This run uses the IHP SG13G2 PDK with a modified .lib file. The gates' delay, capacitance and power values were changed, so the results differ from those of the original IHP SG13G2. The other PDK files (.lef, .gds, wire RC) are unchanged.

File: config.mk
export PLATFORM = ihp-sg13g2
export DESIGN_NAME = memory_controller
export DESIGN_NICKNAME = d
export VERILOG_FILES = /design/src/rtl/memory_controller.sv
export SDC_FILE = /design/constraint.sdc
export NUM_CORES = 1
export LEC_CHECK = 0
export ABC_AREA = 1
export ABC_CLOCK_PERIOD_IN_PS = 1300
export BUFFER_PORTS_ARGS = -buffer_cell sg13g2_buf_4
export CORE_UTILIZATION = 38
export CTS_CLUSTER_DIAMETER = 50
export DETAILED_ROUTE_END_ITERATION = 8
export GPL_ROUTABILITY_DRIVEN = 0
export LIB_FILES = /design/modified/sg13g2_stdcell_typ_1p20V_25C.lib
export PLACE_DENSITY = 0.71
export SYNTH_ARGS = -nofsm -noshare
export SYNTH_HDL_FRONTEND = slang
export SYNTH_SLANG_ARGS = --single-unit
File: constraint.sdc
create_clock -name clk -period 1.3 [get_ports clk]
set_input_delay 0.13 -clock clk [delete_from_list [all_inputs] [get_ports clk]]
set_output_delay 0.13 -clock clk [all_outputs]
set_load 0.02 [all_outputs]
File: src/rtl/memory_controller.sv
// memory_controller
//   Command-driven initiator for the 4-byte memory_system. Accepts write,
//   read and dump commands over a valid/ready handshake, sequences the
//   store strobe with address/data setup and hold, and returns read bytes
//   over a valid/ready response channel.
//
//   state    | meaning
//   ---------+-----------------------------------------------------------
//   IDLE     | waiting for a command; cmd_ready high
//   W_SETUP  | address/data driven, store low (setup cycle)
//   W_STORE  | store high for STORE_CYCLES cycles
//   W_HOLD   | store low, address/data held (hold cycle)
//   R_SETTLE | address driven for READ_SETTLE cycles before sampling mem_q
//   R_RESP   | response byte presented until rsp_ready
//
// Ports:
//   clk, reset                    clock, synchronous active-high reset
//   cmd_valid/ready/op/addr/data  command channel
//   rsp_valid/ready/data/addr/last response channel
//   mem_data/store/addr, mem_q    memory_system interface
//   busy                          high whenever not IDLE
//
// Parameters (legal range 1-15):
//   STORE_CYCLES  cycles mem_store is held high per write
//   READ_SETTLE   cycles mem_addr is held before mem_q is sampled

module memory_controller #(
    parameter int STORE_CYCLES = 1,
    parameter int READ_SETTLE  = 1
) (
    input  logic       clk,
    input  logic       reset,
    input  logic       cmd_valid,
    output logic       cmd_ready,
    input  logic [1:0] cmd_op,
    input  logic [1:0] cmd_addr,
    input  logic [7:0] cmd_data,
    output logic       rsp_valid,
    input  logic       rsp_ready,
    output logic [7:0] rsp_data,
    output logic [1:0] rsp_addr,
    output logic       rsp_last,
    output logic [7:0] mem_data,
    output logic       mem_store,
    output logic [1:0] mem_addr,
    input  logic [7:0] mem_q,
    output logic       busy
);

    localparam logic [3:0] STORE_LOAD  = 4'(STORE_CYCLES);
    localparam logic [3:0] SETTLE_LOAD = 4'(READ_SETTLE);

    localparam logic [1:0] OP_WRITE = 2'b01;
    localparam logic [1:0] OP_READ  = 2'b10;
    localparam logic [1:0] OP_DUMP  = 2'b11;

    typedef enum logic [2:0] {
        IDLE,
        W_SETUP,
        W_STORE,
        W_HOLD,
        R_SETTLE,
        R_RESP
    } state_t;

    state_t     state;
    logic [3:0] cnt;
    logic [1:0] idx;
    logic       dump_mode;

    assign cmd_ready = (state == IDLE) && !reset;
    assign busy      = (state != IDLE);

    always_ff @(posedge clk) begin
        if (reset) begin
            state     <= IDLE;
            cnt       <= 4'd0;
            idx       <= 2'd0;
            dump_mode <= 1'b0;
            mem_data  <= 8'd0;
            mem_store <= 1'b0;
            mem_addr  <= 2'd0;
            rsp_valid <= 1'b0;
            rsp_data  <= 8'd0;
            rsp_addr  <= 2'd0;
            rsp_last  <= 1'b0;
        end else begin
            case (state)
                IDLE: begin
                    if (cmd_valid) begin
                        case (cmd_op)
                            OP_WRITE: begin
                                mem_addr <= cmd_addr;
                                mem_data <= cmd_data;
                                state    <= W_SETUP;
                            end
                            OP_READ: begin
                                mem_addr  <= cmd_addr;
                                dump_mode <= 1'b0;
                                cnt       <= SETTLE_LOAD;
                                state     <= R_SETTLE;
                            end
                            OP_DUMP: begin
                                mem_addr  <= 2'd0;
                                idx       <= 2'd0;
                                dump_mode <= 1'b1;
                                cnt       <= SETTLE_LOAD;
                                state     <= R_SETTLE;
                            end
                            default: ;
                        endcase
                    end
                end
                W_SETUP: begin
                    mem_store <= 1'b1;
                    cnt       <= STORE_LOAD;
                    state     <= W_STORE;
                end
                W_STORE: begin
                    // terminal count at 1: the strobe lasts exactly the load value
                    if (cnt == 4'd1) begin
                        mem_store <= 1'b0;
                        state     <= W_HOLD;
                    end else begin
                        cnt <= cnt - 4'd1;
                    end
                end
                W_HOLD: begin
                    state <= IDLE;
                end
                R_SETTLE: begin
                    if (cnt == 4'd1) begin
                        rsp_data  <= mem_q;
                        rsp_addr  <= mem_addr;
                        rsp_last  <= !dump_mode || (idx == 2'd3);
                        rsp_valid <= 1'b1;
                        state     <= R_RESP;
                    end else begin
                        cnt <= cnt - 4'd1;
                    end
                end
                R_RESP: begin
                    if (rsp_ready) begin
                        rsp_valid <= 1'b0;
                        if (rsp_last) begin
                            state <= IDLE;
                        end else begin
                            idx      <= idx + 2'd1;
                            mem_addr <= idx + 2'd1;
                            cnt      <= SETTLE_LOAD;
                            state    <= R_SETTLE;
                        end
                    end
                end
                default: state <= IDLE;
            endcase
        end
    end

endmodule
File: ihp-sg13g2_excerpts/config.mk
# Some lines of ihp-sg13g2/config.mk
# The design's config.mk overrides what is set with ?=.
export DONT_USE_CELLS += \
sg13g2_lgcp_1 \
sg13g2_sighold \
sg13g2_slgcp_1 \
sg13g2_dfrbp_2
export MIN_ROUTING_LAYER    ?= Metal2
export MAX_ROUTING_LAYER    ?= Metal5
File: ihp-sg13g2_excerpts/tech.lef
# Some lines of ihp-sg13g2/lef/sg13g2_tech.lef
LAYER Metal1
  TYPE ROUTING ;
  DIRECTION HORIZONTAL ;
  PITCH 0.42 ;
  WIDTH 0.16 ;
END Metal1
LAYER Metal2
  TYPE ROUTING ;
  DIRECTION VERTICAL ;
  PITCH 0.48 ;
  WIDTH 0.20 ;
END Metal2
LAYER Metal3
  TYPE ROUTING ;
  DIRECTION HORIZONTAL ;
  PITCH 0.42 ;
  WIDTH 0.20 ;
END Metal3
LAYER Metal4
  TYPE ROUTING ;
  DIRECTION VERTICAL ;
  PITCH 0.48 ;
  WIDTH 0.20 ;
END Metal4
LAYER Metal5
  TYPE ROUTING ;
  DIRECTION HORIZONTAL ;
  PITCH 0.42 ;
  WIDTH 0.20 ;
END Metal5
# Some lines of ihp-sg13g2/lef/sg13g2_stdcell.lef
SITE CoreSite
  CLASS CORE ;
  SIZE 0.48 BY 3.78 ;
END CoreSite
File: ihp-sg13g2_excerpts/setRC.tcl
# Some lines of ihp-sg13g2/setRC.tcl
# kohm/um and pF/um, for estimates until the routed wires are extracted.
set_layer_rc -layer Metal2 -resistance 2.53519E-03 -capacitance 1.69121E-04
set_layer_rc -layer Metal3 -resistance 1.54329E-03 -capacitance 1.82832E-04
set_layer_rc -layer Metal4 -resistance 6.31424E-04 -capacitance 1.66454E-04
set_layer_rc -layer Metal5 -resistance 6.84051E-04 -capacitance 8.57431E-05
set_wire_rc -signal -resistance 2.07259E-03 -capacitance 1.73072E-04
set_wire_rc -clock -resistance 2.48603E-03 -capacitance 1.44812E-04
File: ihp-sg13g2_excerpts/modified/cells.lib
/* modified .lib: these are not the original PDK's values */
/* An excerpt, not the whole library; the values are the modified ones that the flow read. It holds,
   for a selection of cell families, the type with the most instances after synthesis of the first
   run. It also covers part of the worst setup path after layout of the first run. Delay tables are
   given for some arcs of that path, cut to the rows and columns near its slews and loads. Further
   tables are examples, with their first few index points only. Everything else is left out. */
/* /design/modified/sg13g2_stdcell_typ_1p20V_25C.lib (modified) */
library (sg13g2_stdcell_typ_1p20V_25C) {
  delay_model : table_lookup;
  capacitive_load_unit (1,pf);
  leakage_power_unit : "1pW";
  time_unit : "1ns";
  voltage_unit : "1V";
  nom_voltage : 1.2;
  power_lut_template (POWER_7x7ds1) {
    variable_1 : input_transition_time;
    variable_2 : total_output_net_capacitance;
  }
  lu_table_template (TIMING_DELAY_7x7ds1) {
    variable_1 : input_net_transition;
    variable_2 : total_output_net_capacitance;
  }
  power_lut_template (passive_POWER_7x1ds1) {
    variable_1 : input_transition_time;
  }
  cell (sg13g2_a21oi_1) {
    area : 9.072;
    cell_leakage_power : 185.453;
    pin (Y) {
      direction : "output";
      function : "!((A1*A2)+B1)";
      timing () {
        related_pin : "A1";
        timing_sense : negative_unate;
        timing_type : combinational;
        cell_rise (TIMING_DELAY_7x7ds1) {
          index_1 ("0.0186, 0.0966");
          index_2 ("0.001, 0.0234");
          values ( \
            "0.0591069, 0.225166", \
            "0.0915362, 0.266064" \
          );
        }
      }
    }
    pin (A1) {
      direction : "input";
      capacitance : 0.0030742;
    }
    pin (A2) {
      direction : "input";
      capacitance : 0.00311048;
    }
    pin (B1) {
      direction : "input";
      capacitance : 0.00293586;
    }
  }
  cell (sg13g2_and2_1) {
    area : 9.072;
    cell_leakage_power : 213.296;
    pin (X) {
      direction : "output";
      function : "(A*B)";
      timing () {
        related_pin : "A";
        timing_sense : positive_unate;
        timing_type : combinational;
        cell_rise (TIMING_DELAY_7x7ds1) {
          index_1 ("0.0186, 0.0966");
          index_2 ("0.001, 0.0234");
          values ( \
            "0.053701, 0.109416", \
            "0.0797746, 0.136278" \
          );
        }
      }
    }
    pin (A) {
      direction : "input";
      capacitance : 0.00277139;
    }
    pin (B) {
      direction : "input";
      capacitance : 0.00276437;
    }
  }
  cell (sg13g2_buf_1) {
    area : 7.2576;
    pin (X) {
      direction : "output";
      function : "A";
      timing () {
        related_pin : "A";
        timing_sense : positive_unate;
        timing_type : combinational;
        cell_fall (TIMING_DELAY_7x7ds1) {
          index_1 ("0.0186, 0.0966");
          index_2 ("0.0234, 0.039");
          values ( \
            "0.114364, 0.15134", \
            "0.150664, 0.18771" \
          );
        }
      }
    }
    pin (A) {
      direction : "input";
      capacitance : 0.0028066;
    }
  }
  cell (sg13g2_buf_4) {
    area : 14.5152;
    cell_leakage_power : 435.187;
    pin (X) {
      direction : "output";
      function : "A";
      timing () {
        related_pin : "A";
        timing_sense : positive_unate;
        timing_type : combinational;
        cell_rise (TIMING_DELAY_7x7ds1) {
          index_1 ("0.0186, 0.0966");
          index_2 ("0.001, 0.0936");
          values ( \
            "0.0751145, 0.15526", \
            "0.119316, 0.200715" \
          );
        }
        cell_fall (TIMING_DELAY_7x7ds1) {
          index_1 ("0.0186, 0.0966, 0.174");
          index_2 ("0.001, 0.0936");
          values ( \
            "0.0661913, 0.134245", \
            "0.105836, 0.174958", \
            "0.131997, 0.20333" \
          );
        }
      }
    }
    pin (A) {
      direction : "input";
      capacitance : 0.00459067;
    }
  }
  cell (sg13g2_dfrbpq_1) {
    area : 48.9888;
    cell_leakage_power : 684.091;
    pin (Q) {
      direction : "output";
      function : "IQ";
      timing () {
        related_pin : "CLK";
        timing_sense : non_unate;
        timing_type : rising_edge;
        cell_rise (TIMING_DELAY_7x7ds1) {
          index_1 ("0.0186, 0.0966, 0.174");
          index_2 ("0.001, 0.0234");
          values ( \
            "0.12036, 0.170598", \
            "0.14929, 0.199971", \
            "0.169055, 0.219643" \
          );
        }
      }
    }
    pin (CLK) {
      direction : "input";
      capacitance : 0.00232653;
      internal_power () {
        rise_power (passive_POWER_7x1ds1) {
          index_1 ("0.0186, 0.0966");
          values ( \
            "0.00883744, 0.0085284" \
          );
        }
      }
    }
    pin (D) {
      direction : "input";
      capacitance : 0.00119248;
    }
    pin (RESET_B) {
      direction : "input";
      capacitance : 0.00427279;
    }
    ff (IQ,IQN) {
      clear : "RESET_B'";
      clocked_on : "CLK";
      next_state : "D";
    }
  }
  cell (sg13g2_dlygate4sd3_1) {
    area : 16.3296;
    pin (X) {
      direction : "output";
      function : "A";
      timing () {
        related_pin : "A";
        timing_sense : positive_unate;
        timing_type : combinational;
        cell_fall (TIMING_DELAY_7x7ds1) {
          index_1 ("0.0186, 0.0966");
          index_2 ("0.001, 0.0234");
          values ( \
            "0.380466, 0.463275", \
            "0.4262, 0.508983" \
          );
        }
      }
    }
    pin (A) {
      direction : "input";
      capacitance : 0.00186217;
    }
  }
  cell (sg13g2_inv_1) {
    area : 5.4432;
    cell_leakage_power : 85.0543;
    pin (Y) {
      direction : "output";
      function : "!(A)";
      timing () {
        related_pin : "A";
        timing_sense : negative_unate;
        timing_type : combinational;
        cell_rise (TIMING_DELAY_7x7ds1) {
          index_1 ("0.0186, 0.0966");
          index_2 ("0.001, 0.0234");
          values ( \
            "0.0205647, 0.0848969", \
            "0.0398334, 0.127379" \
          );
        }
      }
    }
    pin (A) {
      direction : "input";
      capacitance : 0.00369901;
    }
  }
  cell (sg13g2_nand2_1) {
    area : 7.2576;
    cell_leakage_power : 122.681;
    pin (Y) {
      direction : "output";
      function : "!(A*B)";
      timing () {
        related_pin : "A";
        timing_sense : negative_unate;
        timing_type : combinational;
        cell_rise (TIMING_DELAY_7x7ds1) {
          index_1 ("0.0186, 0.0966, 0.174");
          index_2 ("0.001, 0.0234");
          values ( \
            "0.0199918, 0.0764371", \
            "0.0384609, 0.113971", \
            "0.0476778, 0.143711" \
          );
        }
      }
      internal_power () {
        related_pin : "B";
        rise_power (POWER_7x7ds1) {
          index_1 ("0.0186, 0.0966, 0.174");
          index_2 ("0.001, 0.0234, 0.039");
          values ( \
            "0.00199488, 0.00214576, 0.00212052", \
            "0.00183887, 0.00200654, 0.00201186", \
            "0.00195784, 0.00194348, 0.00198143" \
          );
        }
      }
    }
    pin (A) {
      direction : "input";
      capacitance : 0.00274163;
    }
    pin (B) {
      direction : "input";
      capacitance : 0.00282921;
    }
  }
  cell (sg13g2_nor2_1) {
    area : 7.2576;
    cell_leakage_power : 157.555;
    pin (Y) {
      direction : "output";
      function : "!(A+B)";
      timing () {
        related_pin : "A";
        timing_sense : negative_unate;
        timing_type : combinational;
        cell_rise (TIMING_DELAY_7x7ds1) {
          index_1 ("0.0186, 0.0966");
          index_2 ("0.001, 0.0234, 0.039");
          values ( \
            "0.0327194, 0.134875, 0.204903", \
            "0.0511763, 0.159151, 0.229414" \
          );
        }
      }
      internal_power () {
        related_pin : "B";
        rise_power (POWER_7x7ds1) {
          index_1 ("0.0186, 0.0966, 0.174");
          index_2 ("0.001, 0.0234, 0.039");
          values ( \
            "0.00139557, 0.0016566, 0.00165816", \
            "0.00134345, 0.00149835, 0.00152054", \
            "0.00143972, 0.00148453, 0.00149642" \
          );
        }
      }
    }
    pin (A) {
      direction : "input";
      capacitance : 0.00301027;
    }
    pin (B) {
      direction : "input";
      capacitance : 0.00288987;
    }
  }
  cell (sg13g2_o21ai_1) {
    area : 9.072;
    cell_leakage_power : 338.129;
    pin (Y) {
      direction : "output";
      function : "!((A1+A2)*B1)";
      timing () {
        related_pin : "A1";
        timing_sense : negative_unate;
        timing_type : combinational;
        cell_rise (TIMING_DELAY_7x7ds1) {
          index_1 ("0.0186, 0.0966, 0.174");
          index_2 ("0.001, 0.0234, 0.039");
          values ( \
            "0.0695152, 0.232572, 0.344223", \
            "0.0991622, 0.266273, 0.378219", \
            "0.118439, 0.295116, 0.407471" \
          );
        }
      }
    }
    pin (A1) {
      direction : "input";
      capacitance : 0.00374242;
    }
    pin (A2) {
      direction : "input";
      capacitance : 0.00370807;
    }
    pin (B1) {
      direction : "input";
      capacitance : 0.00356269;
    }
  }
  cell (sg13g2_tiehi) {
    area : 7.2576;
    cell_leakage_power : 119.616;
    pin (L_HI) {
      direction : "output";
      function : "1";
    }
  }
  cell (sg13g2_xnor2_1) {
    area : 14.5152;
    cell_leakage_power : 372.005;
    pin (Y) {
      direction : "output";
      function : "!(A^B)";
      timing () {
        related_pin : "A";
        timing_sense : non_unate;
        timing_type : combinational;
        cell_rise (TIMING_DELAY_7x7ds1) {
          index_1 ("0.0186, 0.0966, 0.174");
          index_2 ("0.001, 0.0234");
          values ( \
            "0.0440608, 0.150996", \
            "0.0663696, 0.177052", \
            "0.0802282, 0.199557" \
          );
        }
      }
    }
    pin (A) {
      direction : "input";
      capacitance : 0.0062964;
    }
    pin (B) {
      direction : "input";
      capacitance : 0.00569891;
    }
  }
}
The following results are with the modified .lib, not the original.
Cells and area after synthesis of the first run, for the excerpt's cell types --
Cells by type:
- nor2_1 | number 51, area of all instances 370.1 um^2
- dfrbpq_1 | number 33, area of all instances 1616.6 um^2
- inv_1 | number 24, area of all instances 130.6 um^2
- nand2_1 | number 23, area of all instances 166.9 um^2
- o21ai_1 | number 15, area of all instances 136.1 um^2
- a21oi_1 | number 11, area of all instances 99.8 um^2
- buf_4 | number 3, area of all instances 43.5 um^2
- xnor2_1 | number 3, area of all instances 43.5 um^2
- buf_1 | number 3, area of all instances 21.8 um^2
- and2_1 | number 2, area of all instances 18.1 um^2
- tiehi | number 1, area of all instances 7.3 um^2
- other types (11) | number 56, area of all instances 624.2 um^2
- total | number 225, area of all instances 3278.6 um^2

Worst setup path after layout of the first run, arc by arc --
Loads are pin plus wire capacitance. Wire resistance can move a delay away from a plain table lookup.
Start of the path: kind input to output, arrival at the input port 0.1300 ns
Arcs:
- dlygate4sd3_1 | timing arc A to X, transitions fall to fall, wire delay to the input 0.0000 ns, slew at the input 0.0000 ns, fanout 1, output load 0.0054 pF, arc delay 0.3858 ns, output arrival 0.5158 ns
- buf_4 | timing arc A to X, transitions fall to fall, wire delay to the input 0.0000 ns, slew at the input 0.0460 ns, fanout 5, output load 0.0261 pF, arc delay 0.0985 ns, output arrival 0.6144 ns
- buf_1 | timing arc A to X, transitions fall to fall, wire delay to the input 0.0003 ns, slew at the input 0.0363 ns, fanout 6, output load 0.0266 pF, arc delay 0.1298 ns, output arrival 0.7445 ns
- nor2_1 | timing arc A to Y, transitions fall to rise, wire delay to the input 0.0005 ns, slew at the input 0.0937 ns, fanout 2, output load 0.0105 pF, arc delay 0.0961 ns, output arrival 0.8410 ns
- buf_4 | timing arc A to X, transitions rise to rise, wire delay to the input 0.0001 ns, slew at the input 0.0879 ns, fanout 1, output load 0.0253 pF, arc delay 0.1355 ns, output arrival 0.9766 ns
At the end point: arrival time 0.9772 ns, data required time 1.1700 ns, slack 0.1928 ns

The following results are with the modified .lib, not the original.
==> summary.md, run 1 <==
| Metric | Value |
|---|---|
| Mapped cell area | 3279 um^2 |
| Worst Hold Depth | 3 |
| Final instance area | 4405 um^2 |
| TritonCTS clock tree | done |
| Clock Skew | 4.641 ps |
| CP arrival | 980 ps |
| Worst EP required | 1170 ps |
| Metal2 wire length | 3.366 mm |
| Top sig layer | Metal4 |
| Slew @ Worst Pin | 250.5 ps |
| Worst Setup EP | cmd_ready |
| Top post-synthesis cells by count | 51 x nor2_1, 33 x dfrbpq_1, 24 x inv_1, 23 x nand2_1, 15 x o21ai_1 |
| Critical path, cell by cell | dlygate4sd3_1, buf_4, buf_1, nor2_1, buf_4 |
| Crit Path Max Fanout | 6 |
| Drt total wl | 6.127 mm |
| Largest cells by area after synthesis | dfrbpq_1 49%, nor2_1 11%, nor3_2 6.0% |
| Critical path class | input pin to output port |
| Initial core utilization | 39.21% |
| Leakage | 525.2 nW |
| Worst R2R Path Depth | 8 |
| Worst Hold Class | input pin to register |
| Final setup violating endpoints | 0 |
| Metal4 WL post-DR | 64 um |
| Via Count | 1584 |
| CP startpoint | reset |
| Final Hold Violating Endpoints | 0 |
| Hpwl dp | 4.967 mm |
| Crit path time final | 1107 ps |
| Max-slew violation count | 0 |
| Worst skew pair latency | 250 ps |
| Seq/Total Area, Yosys | 49.31% |
| Residual DRC | 0 |
| R2r endpoint | mem_data[1] |
| Critical Path Max Stage Delay | 390 ps |
| Port Buffer Count | 48 |
| Grt ovf | 0 |
| Drt first pass iters | 4 |
| Core ar. | 8361 um^2 |
| Dominant cell type by area after synthesis | dfrbpq_1 |
| F_max | 903.2 MHz |
| Root buf cell | buf_4 |
| Resized cells post-CTS | 0 |
| Placement Rows | 24 |
| Outcome | finished clean |
| Die Height | 127.9 um |
| Metal3 WL | 2.697 mm |
| CP startpoint kind | input pin |
| Initial antenna violation count | 0 |
| Die Footprint | 16350 um^2 |
| Die width | 127.9 um |
| Num CTS Buffers | 9 |
| Critical path depth | 5 |
| First-pass GRT wire length | 9.770 mm |
| Syn avg cell area | 14.57 um^2 |
| DP Area | 4208 um^2 |
| Setup TNS | 0 ps |
| Top delay family on crit path | buffers and inverters |
| PnR worst setup slack | 192.8 ps |
| Clk slew on worst S/H paths | 40 ps |
| CTS H-tree depth | 3 |
| I/O pins | 49 |
| Reg2reg setup slack | 400 ps |
| Vias/cell | 4.874 |
| Fillers | 494 |
| Max Cap Viol | 0 |
| Routed Antenna Nets | 0 |
| Distinct cells, synth | 22 |
| Worst vdd ir | 4511 uV |
| Clock sink count | 33 |
| Largest net degree at the start of global routing | 9 |
| Final net count | 344 |
| Synth top area share | 49.31% |
| Final critical-path share of the clock period | 85.17% |
| Crit path max-delay cell type | dlygate4sd3_1 |
| Tap cells | 0 |
| Average wire per standard cell | 18.85 um |
| Power density cells | 741.0 nW/um^2 |
| Main flop type after synthesis | dfrbpq_1 |
| CTS Buffer Depth | 2 |
| Share of cells above drive strength 1 | 26.46% |
| Most frequent cell after synthesis | nor2_1 |
| Syn. warnings | 1 |
| Pre-CTS WS | 405.1 ps |
| Vias in the first global route | 1646 |
| Endpoint class of the critical path | output port |
| Slew headroom | 90.01% |
| WP buf/inv | 4 |
| CP most frequent cell | buf_4 |
| Max-fanout violation count | 0 |
| Ant diodes | 0 |
| Worst R2R Start | state[0] |
| Gr usage total | 5.583% |
| Register bit count reported by yosys | 33 |
| DRT iter0 DRCs | 92 |
| Syn Inst Count | 225 |
| RSZ-0062 raised after global routing | false |
| Synth-to-Final Area Change | 34.37% |
| Setup bufs post-CTS | 0 |
[stage by stage]
stage | util (%) | power [W] | hold slack (ps) | std cells
final | 52.69 | 0.003264 | 53.32 | 325
after global placement | 50.33 | 0.002757 | 237.4 | 308
after floorplan | - | 0.002356 | 174.0 | 257
after global routing | 52.69 | 0.003519 | 29.25 | 325
after detailed placement | 50.33 | 0.002773 | 241.8 | 308
after CTS | 52.50 | 0.003301 | 18.43 | 324
[worst min path at each step]
stage	start	endpoint	slack [ps]
global route	cmd_data[4]	mem_data[4]	30
detailed placement	mem_data[4]	mem_data[4]	240
global placement	idx[1]	idx[1]	240
CTS	reset	mem_addr[1]	20
floorplan	reset	idx[0]	170
finish	cmd_data[2]	mem_data[2]	50
[layer usage]
metal | GRT usage, % | vias to the layer above
Metal3 | 8.556 | 19
Metal5 | 0 | -
Metal4 | 0 | 0
Metal1 | - | 892
Metal2 | 14.48 | 673
[cell usage in the layout, fill, tap and decap left out]
cell / instances
nand3_1: 5
nor3_1: 10
buf_1: 16
dlygate4sd3_1: 1
nand2b_1: 2
nor2b_1: 9
nand2_1: 23
o21ai_1: 15
dfrbpq_1: 33
nor2_1: 51
and3_1: 1
nor2_2: 9
buf_4: 57
nor3_2: 12
and2_1: 2
xnor2_1: 3
tiehi: 33
inv_4: 2
nor2b_2: 1
inv_1: 24
nand2_2: 3
inv_2: 2
a21oi_1: 11
[flip-flops by register name, indices dropped and copies added (netlist names)]
name and flops:
mem_data 8, rsp_data 8, cnt 4, state 3, idx 2, mem_addr 2, rsp_addr 2, dump_mode 1
mem_store 1, rsp_last 1, rsp_valid 1
[repair_timing]
item,CTS,global route
endpoints found under the setup margin,0,0
hold endpoints to repair,0,2
hold buffers,0,1
[where the power goes]
part / total [W] / switching (W) / internal, W
sequential: 0.00155 / 0.000155 / 0.00139
combinational: 0.00121 / 0.000741 / 0.000471
clock: 0.000506 / 0.000234 / 0.000272
total: 0.00326 / 0.00113 / 0.00213
[cells by family (layout without fill, tap and decap cells)]
| group | Yosys count | in the layout | synth area share, % |
|---|---|---|---|
| DFF | 33 | 33 | 49.31 |
| other | 1 | 33 | 0.2214 |
| buffers and inverters | 34 | 102 | 7.084 |
| and+or+nand+nor | 128 | 128 | 34.86 |
| AOI/OAI and AO/OA | 26 | 26 | 7.194 |
| xor gates and xnor gates | 3 | 3 | 1.328 |
[worst reg2reg max path: stages, from the launching register on]
cell	delay, ps
dfrbpq_1	190
nor2_2	70
nand2_2	110
nor2b_2	70
nand2_2	80
buf_1	150
inv_4	70
nor2_1	40
nor3_2	50
[final cells by class]
class | count | area, um^2 | area share [%]
sequential | 33 | 1617 | 36.70
clock buffer | 16 | 181.4 | 4.119
timing repair buffer | 58 | 778.4 | 17.67
inverter | 28 | 166.9 | 3.789
tie | 33 | 239.5 | 5.437
multi-input combinational | 157 | 1422 | 32.29
Note: power is estimated with default switching activity, not from simulation.
==> inputs of run 2 (changes only) <==
- CORE_ASPECT_RATIO: unset -> 0.8
The following results are with the modified .lib, not the original.
==> summary.md, run 2 (synthesized netlist as in run 1, its figures left out) <==
| Metric | Value |
|---|---|
| Outcome | finished clean |
| First-pass GRT wire length | 9.849 mm (+0.81%) |
| Gr usage total | 5.567% (-0.017 points) |
| Final setup violating endpoints | 0 (unchanged) |
| Residual DRC | 0 (unchanged) |
| Share of cells above drive strength 1 | 26.63% (+0.16 points) |
| Comb power frac | 37.1% (about the same) |
| Slew @ Worst Pin | 254.3 ps (+3.843 ps) |
| I/O pins | 49 (unchanged) |
| Leakage | 502.5 nW (-4.3%) |
| Max-fanout violation count | 0 (unchanged) |
| Num CTS Buffers | 9 (unchanged) |
| R2r endpoint | rsp_data[7] |
| Internal | 0.002131 W (-0.16%) |
| Tap cells | 0 (unchanged) |
| Port Buffer Count | 48 (unchanged) |
| Vias in the first global route | 1645 (-0.061%) |
| Worst Setup EP | cmd_ready |
| Setup TNS | 0 ps (unchanged) |
| Psw | 0.001154 W (+2.2%) |
| Die Footprint | 16400 um^2 (+0.25%) |
| Core ar. | 8192 um^2 (-2.0%) |
| Metal3 WL | 2.957 mm (+9.6%) |
| Setup bufs post-CTS | 0 (unchanged) |
| Most frequent cells in the layout | 57 x buf_4, 51 x nor2_1, 33 x dfrbpq_1, 33 x tiehi, 24 x inv_1 |
| F_max | 1028 MHz (+14%) |
| Switching part of the total power | 35.12% (+0.53 points) |
| Root buf cell | buf_4 |
| CTS Buffer Depth | 2 (unchanged) |
| Final instance area | 4382 um^2 (-0.54%) |
| CP startpoint kind | register |
| Power density cells | 749.8 nW/um^2 (+1.2%) |
| Critical path class | register to output port |
| Worst vdd ir | 4733 uV (+4.9%) |
| Fillers | 481 (-2.6%) |
| Initial antenna violation count | 0 (unchanged) |
| Average wire per standard cell | 19.21 um (+1.9%) |
| Max Cap Viol | 0 (unchanged) |
| Placement Rows | 21 (-13%) |
| Die width | 138.9 um (+8.6%) |
| Clock Skew | 5.481 ps (+0.8396 ps) |
| Resized cells post-CTS | 0 (unchanged) |
| Final net count | 342 (-0.58%) |
| Vias/cell | 4.889 (+0.30%) |
| Via Count | 1579 (-0.32%) |
| Top sig layer | Metal4 |
| Grt ovf | 0 (unchanged) |
| DRT iter0 DRCs | 65 (-29%) |
| Crit Path Max Fanout | 6 (unchanged) |
| Hold Buf Count CTS | 0 (unchanged) |
| Worst skew pair latency | 250 ps (about the same) |
| Largest net degree at the start of global routing | 9 (unchanged) |
| Metal2 wire length | 3.143 mm (-6.6%) |
| RSZ-0062 raised after global routing | false |
| Clk slew on worst S/H paths | 40 ps (about the same) |
| Metal4 WL post-DR | 104 um (+63%) |
| CTS H-tree depth | 3 (unchanged) |
| TritonCTS clock tree | done |
| Routed Antenna Nets | 0 (unchanged) |
| Reg2reg setup slack | 380 ps (-20 ps) |
| Slew headroom | 89.86% (-0.15 points) |
| Initial core utilization | 40.02% (+0.81 points) |
| Final critical-path share of the clock period | 74.86% (-10 points) |
| Sequential power share | 47.0% (-0.4 points) |
| Synth-to-Final Area Change | 33.65% |
| Drt total wl | 6.204 mm (+1.3%) |
| CP arrival | 840 ps (-140 ps) |
| Hpwl dp | 4.966 mm (about the same) |
| Final Hold Violating Endpoints | 0 (unchanged) |
| Clock share of power | 16.0% (+0.5 points) |
| Endpoint class of the critical path | output port |
| Die Height | 118.1 um (-7.7%) |
| DP Area | 4200 um^2 (-0.17%) |
| Commonest non-fill, non-tap cell in the layout | buf_4 |
| Worst Hold Class | input pin to register |
| Worst R2R Start | state[2] |
| Drt first pass iters | 4 (unchanged) |
| Worst EP required | 1170 ps (about the same) |
| Worst R2R Path Depth | 6 (-2) |
| Top flop regs | mem_data (8), rsp_data (8), cnt (4) |
| Crit path time final | 973.1 ps (-134.0 ps) |
| CP startpoint | state[0] |
| Total Power | 0.003285 W (+0.64%) |
| Ant diodes | 0 (unchanged) |
| Max-slew violation count | 0 (unchanged) |
| Clock sink count | 33 (unchanged) |
run 2: changes by cell type in the layout (fill, tap and decap cells not counted):
cell / delta
buf_1: -1
dlygate4sd3_1: -1
run 2: routing by layer:
metal   up-vias  GRT usage (%)
Metal1      890              -
Metal2      670          13.86
Metal3       19          9.019
Metal4        0              0
Metal5        -              0
run 2: through the flow:
step	utilization, %	instances	setup slack (ps)	hold slack (ps)
floorplan	-	257	573.1	174.0
global placement	51.27	307	387.5	234.5
detailed placement	51.27	307	378.0	239.4
CTS	53.49	323	310.5	20.96
global route	53.49	323	237.5	3.383
finish	53.49	323	326.9	28.76
run 2: how the worst min path moves through the flow:
stage / startpoint / to / slack [ps] / cells after the start
5_1_grt: reset / mem_addr[1] / 3 / 2
3_3_place_gp: idx[1] / idx[1] / 230 / 2
2_1_floorplan: reset / idx[0] / 170 / 1
4_1_cts: reset / mem_addr[1] / 20 / 2
6_report: reset / mem_addr[1] / 30 / 2
3_5_place_dp: idx[1] / idx[1] / 240 / 2
run 2: critical path, stage by stage, from the launching register on:
cell and delay (ps):
dfrbpq_1 190, nor2_2 70, nand2_2 110, nor2_1 90, buf_4 130
run 2: power by group through the flow:
stage	clock network, W	registers (W)	logic, W
after floorplan	0	0.00160	0.000756
after global placement	0	0.00155	0.00120
after detailed placement	0	0.00156	0.00121
after CTS	0.000537	0.00155	0.00122
after global routing	0.000586	0.00157	0.00137
final	0.000524	0.00154	0.00122
run 2: layout make-up:
class	count	area (um^2)	area share [%]
repair buffers	56	754.8	17.23
flip-flops and latches	33	1617	36.89
clock buffers	16	181.4	4.141
inverters	28	166.9	3.810
multi-input cells	157	1422	32.46
tie cells	33	239.5	5.466
